**config.mk**
```make
export PLATFORM = asap7
export DESIGN_NAME = product_deserializer
export DESIGN_NICKNAME = d
export VERILOG_FILES = /design/src/rtl/product_deserializer.sv
export SDC_FILE = /design/constraint.sdc
export NUM_CORES = 1
export LEC_CHECK = 0
export ABC_AREA = 1
export BUFFER_PORTS_ARGS = -buffer_cell BUFx3_ASAP7_75t_R
export CORE_ASPECT_RATIO = 2
export CORE_MARGIN = 0.75
export CORE_UTILIZATION = 45
export CORNER = TC
export CTS_CLUSTER_DIAMETER = 50
export DETAILED_ROUTE_END_ITERATION = 10
export PLACE_DENSITY = 0.75
export REMOVE_ABC_BUFFERS = 1
export SKIP_LAST_GASP = 1
export SYNTH_ARGS = -nofsm -noshare
export SYNTH_HDL_FRONTEND = slang
export SYNTH_SLANG_ARGS = --single-unit
```
**constraint.sdc**
```tcl
# times in ps, capacitances in fF
create_clock -name clk -period 420 [get_ports clk]
set_clock_uncertainty 15 [all_clocks]
set_input_delay 105 -clock clk [delete_from_list [all_inputs] [get_ports clk]]
set_output_delay 105 -clock clk [all_outputs]
set_load 0.5 [all_outputs]
```
**src/rtl/product_deserializer.sv**
```systemverilog
// ---------------------------------------------------------------------------
// product_deserializer
//   Downstream stage of the serial shift multiplier. Collects the LSB-first
//   product bit stream into a parallel magnitude word, applies the result sign
//   fx^fy (sign-magnitude -> two's complement) and presents the signed product
//   on a valid/ready handshake. Frame boundaries are checked against z_done.
//
//   Parameters
//     PROD_W       magnitude bits per product frame (must be >= 2)
//
//   Ports
//     clk          system clock, rising edge
//     rst          asynchronous active-low reset
//     z_serial     product bit, LSB first
//     z_bit_valid  z_serial is valid this cycle
//     z_done       last bit of a frame, qualified by z_bit_valid
//     fx, fy       operand signs, sampled with the first bit of a frame
//     p_data       signed two's-complement product, PROD_W+1 bits
//     p_valid      p_data holds a complete product
//     p_ready      consumer accepts p_data when p_valid && p_ready
//     busy         a frame is being collected
//     frame_err    sticky framing error (early/missing z_done, dropped bit)
//     err_clr      synchronous clear of frame_err
// ---------------------------------------------------------------------------
module product_deserializer #(
    parameter int unsigned PROD_W = 23
) (
    input  logic            clk,
    input  logic            rst,
    input  logic            z_serial,
    input  logic            z_bit_valid,
    input  logic            z_done,
    input  logic            fx,
    input  logic            fy,
    output logic [PROD_W:0] p_data,
    output logic            p_valid,
    input  logic            p_ready,
    output logic            busy,
    output logic            frame_err,
    input  logic            err_clr
);

    localparam int unsigned CNT_W = (PROD_W > 1) ? $clog2(PROD_W) : 1;

    typedef enum logic [1:0] {
        IDLE,
        SHIFT,
        HOLD
    } state_t;

    state_t              state;
    logic [CNT_W-1:0]    cnt;
    logic [PROD_W-1:0]   shreg;
    logic                sign;

    logic                last_bit;
    logic                hold_xfer;
    logic                start_ok;
    logic                err_set;
    logic [PROD_W-1:0]   word_next;
    logic [PROD_W:0]     mag_next;
    logic [PROD_W:0]     prod_next;

    always_comb begin
        last_bit  = (cnt == CNT_W'(PROD_W - 1));
        hold_xfer = (state == HOLD) && p_valid && p_ready;

        // A new frame starts from IDLE, or from HOLD when the pending word is
        // handed off in the same cycle (back-to-back frames, no bubble).
        // A first bit that already carries z_done is a framing error and does
        // not start a frame.
        start_ok  = z_bit_valid && !z_done && ((state == IDLE) || hold_xfer);

        // Upper bits of shreg are cleared when a frame starts, so OR-ing the
        // incoming bit in at position cnt builds the word LSB first.
        word_next = shreg | (PROD_W'(z_serial) << cnt);
        mag_next  = {1'b0, word_next};
        prod_next = sign ? ((~mag_next) + {{PROD_W{1'b0}}, 1'b1}) : mag_next;

        err_set = 1'b0;
        case (state)
            IDLE:    err_set = z_bit_valid && z_done;
            SHIFT:   err_set = z_bit_valid && (last_bit != z_done);
            HOLD:    err_set = z_bit_valid && (!hold_xfer || z_done);
            default: err_set = 1'b0;
        endcase

        busy = (state == SHIFT);
    end

    always_ff @(posedge clk or negedge rst) begin
        if (!rst) begin
            state     <= IDLE;
            cnt       <= '0;
            shreg     <= '0;
            sign      <= 1'b0;
            p_data    <= '0;
            p_valid   <= 1'b0;
            frame_err <= 1'b0;
        end else begin
            // Setting wins over a simultaneous clear.
            if (err_set) begin
                frame_err <= 1'b1;
            end else if (err_clr) begin
                frame_err <= 1'b0;
            end

            case (state)
                IDLE: begin
                    // Frame start handled below.
                end
                SHIFT: begin
                    if (z_bit_valid) begin
                        if (last_bit) begin
                            // Word is output even if z_done was missing.
                            p_data  <= prod_next;
                            p_valid <= 1'b1;
                            cnt     <= '0;
                            state   <= HOLD;
                        end else if (z_done) begin
                            // Early z_done: discard the partial word.
                            cnt   <= '0;
                            state <= IDLE;
                        end else begin
                            shreg <= word_next;
                            cnt   <= cnt + CNT_W'(1);
                        end
                    end
                end
                HOLD: begin
                    if (hold_xfer) begin
                        p_valid <= 1'b0;
                        state   <= IDLE;
                    end
                end
                default: begin
                    state <= IDLE;
                end
            endcase

            // Shared frame-start action for IDLE and HOLD-with-transfer; placed
            // last so its state update overrides the HOLD->IDLE move above.
            if (start_ok) begin
                shreg <= PROD_W'(z_serial);
                sign  <= fx ^ fy;
                cnt   <= CNT_W'(1);
                state <= SHIFT;
            end
        end
    end

endmodule

```
# == After elaboration in Yosys (flattened, before gate mapping) ==
# Index checks and enable logic that the tools add are counted.
# classes
order_cmp,0
mux,24
n_eq_ne,13
add_sub_neg,2
mul,0
n_bitwise,3
reduce_logical,21
n_shift,1
n_div,0
# ops
op,count
2-to-1 mux 23 bit,5
2-to-1 mux 5 bit,5
adder 24 x 1 -> 24 bit (second input constant),1
2-to-1 mux 24 bit,1
inverter 23 -> 24 bit,1
OR 23 bit,1
left shift 1 x 5 -> 23 bit,1
AND reduction 4 bit,3
2-to-1 mux 2 bit,5
nonzero test 2 bit,4
logical AND 1 bit,7
!= test 2 x 1 -> 1 bit (second input constant),3
!= test 2 bit (second input constant),3
one-hot mux 2 bit (3 select lines),1
adder 5 x 1 -> 5 bit (second input constant),1
equality test 5 bit (second input constant),1
2-to-1 mux 1 bit,5
!= test 4 x 2 -> 1 bit (second input constant),1
!= test 3 x 2 -> 1 bit (second input constant),1
!= test 3 bit (second input constant),1
one-hot mux 1 bit (3 select lines),1
AND reduction 3 bit,1
equality test 2 x 1 -> 1 bit (second input constant),1
equality test 2 bit (second input constant),1
7 further kinds,9
# totals
reg_bits,57
rom_bits,0
latch_bits,0
ram_bits,0
inputBits,9
output_inout_bits,27
mem_count,0

# == Longest topological paths before layout ==
# depth
word_depth,8
mapped_depth,13
mapped_depth_nobuf,12

# == Worst setup path after synthesis ==
# OpenSTA, ideal clock, no wires.
# synth_path
path_kind,input-to-reg
startpoint,in z_serial
endpoint,reg p_data[22]
path_stages,11
required_ps,377.7
setup_ps,27.3
slack_ps,43.9
arrival_time_ps,333.7
path_buffers,1
cell_sequence,BUFx6f -> NAND2x2 -> NOR3x2 -> AOI21x1 -> NAND2x2 -> NOR2x2 -> NAND2x2 -> OAI21x1 -> NAND2x1 -> XOR2x1 -> OAI21x1
# synth_between
elab_chain_len,5
# synth_lines
element,line,source
from (decl),30,"input logic z_serial,"
left shift 1 x 5 -> 23 bit (*),76,word_next = shreg | (PROD_W'(z_serial) << cnt);
OR 23 bit (*),76,
inverter 23 -> 24 bit,78,"prod_next = sign ? ((~mag_next) + {{PROD_W{1'b0}}, 1'b1}) : mag_next;"
adder 24 x 1 -> 24 bit,78,
2-to-1 mux 24 bit (*),78,
to (signal assigned),116,p_data <= prod_next;
to (decl),35,"output logic [PROD_W:0] p_data,"
# Mark *: on every way between the ends. The rest lies on a longest branch, timed or not.
# A chain may end at the register's enable or synchronous reset.

# == Final worst setup path ==
# layout_path
startpoint,reg cnt[3]
endpoint,reg p_data[13]
# layout_between
elab_chain_len,5
word_cells_on_any_way,7
classes_between,1 x add/sub; 1 x eq/ne; 1 x shift; 1 x mux; 2 x bitwise; 1 x reduce/logical
# layout_lines
element,line,source
from (decl),52,logic [CNT_W-1:0] cnt;
from (signal assigned),126,cnt <= cnt + CNT_W'(1);
left shift 1 x 5 -> 23 bit,76,
OR 23 bit,76,
inverter 23 -> 24 bit,78,
adder 24 x 1 -> 24 bit,78,
2-to-1 mux 24 bit,78,
# Parallel ways exist; a longest one is shown, timed or not.

==> impl_metrics.tcl <==
set metrics [dict create \
    grt_overflow 0 \
    synth-compound-area-share_pct 19.63 \
    drv_cap 0 \
    diodes 0 \
    die_x_um 9.650 \
    initial_core_util_pct 45.57 \
    syn_area_um2 59.79 \
    grt_max_degree 58 \
    reg2regPathDepth 10 \
    path_cells "INVx3 > NAND2x2 > INVx3 > AOI21x1 > NAND3x2 > NOR2x1 > NAND2x1 > OAI21x1 > XOR2x2 > AO21x2" \
    synth-seq-cells 57 \
    yosysSeqAreaShare_pct 36.14 \
    hold_depth 2 \
    synth_most_common_cell "INVx1" \
    cts_tree "built" \
    synth_cells 461 \
    cts_max_path_buffers 2 \
    ys.flop_type "DFFASRHQNx1" \
    rows 60 \
    arrival_ps 417 \
    drive_gt1_share_pct 24.38 \
    r2r_start "cnt[3]$_DFFE_PN0P_" \
    clk_latency_ps 62 \
    synth_area_per_cell_um2 0.1297 \
    finalHoldViolCount 0 \
    grtUsageTotal_pct 8.514 \
    relSlewSlack_pct 44.89 \
    min_from "err_clr" \
    critPathKind "reg2reg" \
    fin_setup_tns_ps 0 \
    first_iter_violations 74 \
    gp_congestion 0.5388 \
    drtPass1Iterations 3 \
    synth_fa_ha_area_share_pct 0 \
    max_stage_delay_ps 91 \
    cts_max_level 3 \
    fp.dieH_um 17.80 \
    synth_area_leaders "DFFASRHQNx1 (36%), NOR2x1 (7.8%), NAND2x1 (7.6%)" \
    cts_sinks 57 \
    cp_common_cell "INVx3" \
    r2r_end "p_data[13]$_DFFE_PN0P_" \
    finalCriticalPeriod_ps 388.5 \
    status "finished, final reports clean" \
    post-cts-setup-buffer-count 0 \
    async_flop_share_pct 100.0 \
    num_io_pins 36 \
    cp_max_fo 6 \
    ctsResizeCount 0 \
    synthXorXnorAreaFrac_pct 4.926 \
    holdWs_ps 33.31 \
    peakVddDrop_v 0.001211 \
    clk_pin_slew_worst_paths_ps 20 \
    regToRegSetupSlack_ps 32 \
    netlist_top_cells_count "INVx1 (95), DFFASRHQNx1 (57), NOR2x1 (53)" \
    synth_cell_types 32 \
    p_per_area_nw_per_um2 3557 \
    antenna_left 0 \
    route.vias.total 4020 \
    grt_pass1_wl_um 1824 \
    drc 0 \
    cpMaxStageDelayCell "DFFASRHQNx1" \
    ctsHoldBuffers 0 \
    min_path_type "in2reg" \
    core_um2 131.2 \
    p_leak_nw 61.39 \
    tightest_slew_ps 176.3 \
    wire_per_inst_um 1.637 \
    synth_top_area_cell "DFFASRHQNx1" \
    final_area_um2 70.25 \
    required_ps 448 \
    die-area_um2 171.8 \
    min_to "frame_err$_DFFE_PN0P_" \
    finalCritPeriodShare_pct 92.50 \
    slew_violations 0 \
    synth-simple-area-share_pct 28.92 \
    clockRootBuffer "BUFx4" \
    synth_comb_area_leader "simple AND/OR/NAND/NOR gates" \
    port-buffer-count 35 \
    rsz0062_at_grt "false" \
    synth_top_area_share_pct 36.14 \
    syn_to_final_growth_pct 17.48 \
    nNetsFinal 571 \
    vias_per_cell 5.860 \
    first_global_vias 3778 \
    post_dp_cell_area_um2 68.42 \
    critPathLaunchType "flop" \
    wirelength_um 1123 \
    cts_buffers 9 \
    fmax_ghz 2.574 \
    dp_hpwl_um 885.6 \
    yosys_warnings 1 \
    finalSetupViolations 0 \
    end_kind "flop" \
]
==> worst max-delay path: cells and delay by family, from the launching register on <==
kind | cells | cell delay (ps)
compound gates | 3 | 74
simple gates | 4 | 99
flops | 1 | 91
buf+inv | 2 | 50
xor+xnor | 1 | 38
==> layout by cell type, fill, tap and decap left out, types with 2 or more instances in the layout <==
cell type and n:
AND2x2 6, AND3x1 10, AO21x1 25, AOI21x1 32, BUFx10 2, BUFx3 47, BUFx4 9, BUFx8 2
DFFASRHQNx1 57, INVx1 95, INVx2 3, INVx3 4, NAND2x1 52, NAND2x2 12, NAND3x1 10, NOR2x1 53
NOR2x2 6, NOR3x1 7, NOR3x2 3, OA211x2 21, OA21x2 4, OAI21x1 22, TIEHIx1 57, XOR2x1 4
XOR2x2 14
==> power by group <==
part           internal (mW)  total, mW  switching, mW
sequential             0.103      0.103       0.000144
clock                 0.0771      0.133         0.0563
combinational        0.00326     0.0133        0.00996
total                  0.183      0.250         0.0664
==> sequential cells by signal, summed over array words and instances (netlist names) <==
signal and flops:
frame_err 1, sign 1, p_valid 1, cnt 5, state 2, shreg 23, p_data 24
==> area by class of cell <==
class                      count  area [um^2]
fill                         701        60.97
inverter                     103        4.739
multi-input combinational    287        31.97
timing repair buffer          47        4.112
tap                          120        3.499
clock buffer                  14        1.750
sequential                    57        21.61
tie                           57        2.493
clock inverter                 1      0.07290
==> logic make-up (layout without fill, tap and decap cells) <==
logic type / after synthesis / after routing
AOI/OAI and AO/OA: 107 / 107
other: 1 / 57
DFF: 57 / 57
xor gates and xnor gates: 18 / 18
and+or+nand+nor: 162 / 162
buffers and inverters: 116 / 165
==> layer usage <==
metal | vias up | wire, um | GRT usage (%)
M1 | 1568 | - | -
M2 | 2228 | 393 | 18.41
M3 | 195 | 626 | 18.91
M4 | 29 | 84 | 1.920
M5 | 0 | 19 | 1.924
M6 | 0 | 0 | 0
M7 | - | 0 | 0
==> stage by stage <==
stage	util (%)	total power [mW]	setup slack, ps	instances
after CTS	53.53	0.2522	35.63	686
final	53.53	0.2498	31.51	686
after detailed placement	52.14	0.1194	19.10	671
after global placement	52.14	0.1193	20.44	671
after global routing	53.53	0.2587	20.15	686
after floorplan	-	0.1132	29.44	504
==> how the worst max path moves through the flow <==
stage | start | to | slack [ps] | cells past startpoint
6_report | cnt[3]$_DFFE_PN0P_ | p_data[13]$_DFFE_PN0P_ | 32 | 10
3_5_place_dp | z_serial | p_data[13]$_DFFE_PN0P_ | 19 | 10
5_1_grt | cnt[1]$_DFFE_PN0P_ | p_data[19]$_DFFE_PN0P_ | 20 | 12
4_1_cts | cnt[3]$_DFFE_PN0P_ | p_data[13]$_DFFE_PN0P_ | 36 | 10
2_1_floorplan | cnt[0]$_DFFE_PN0P_ | p_data[10]$_DFFE_PN0P_ | 29 | 7
3_3_place_gp | z_serial | p_data[13]$_DFFE_PN0P_ | 20 | 10
No activity file was read; power rests on OpenSTA's default activity.
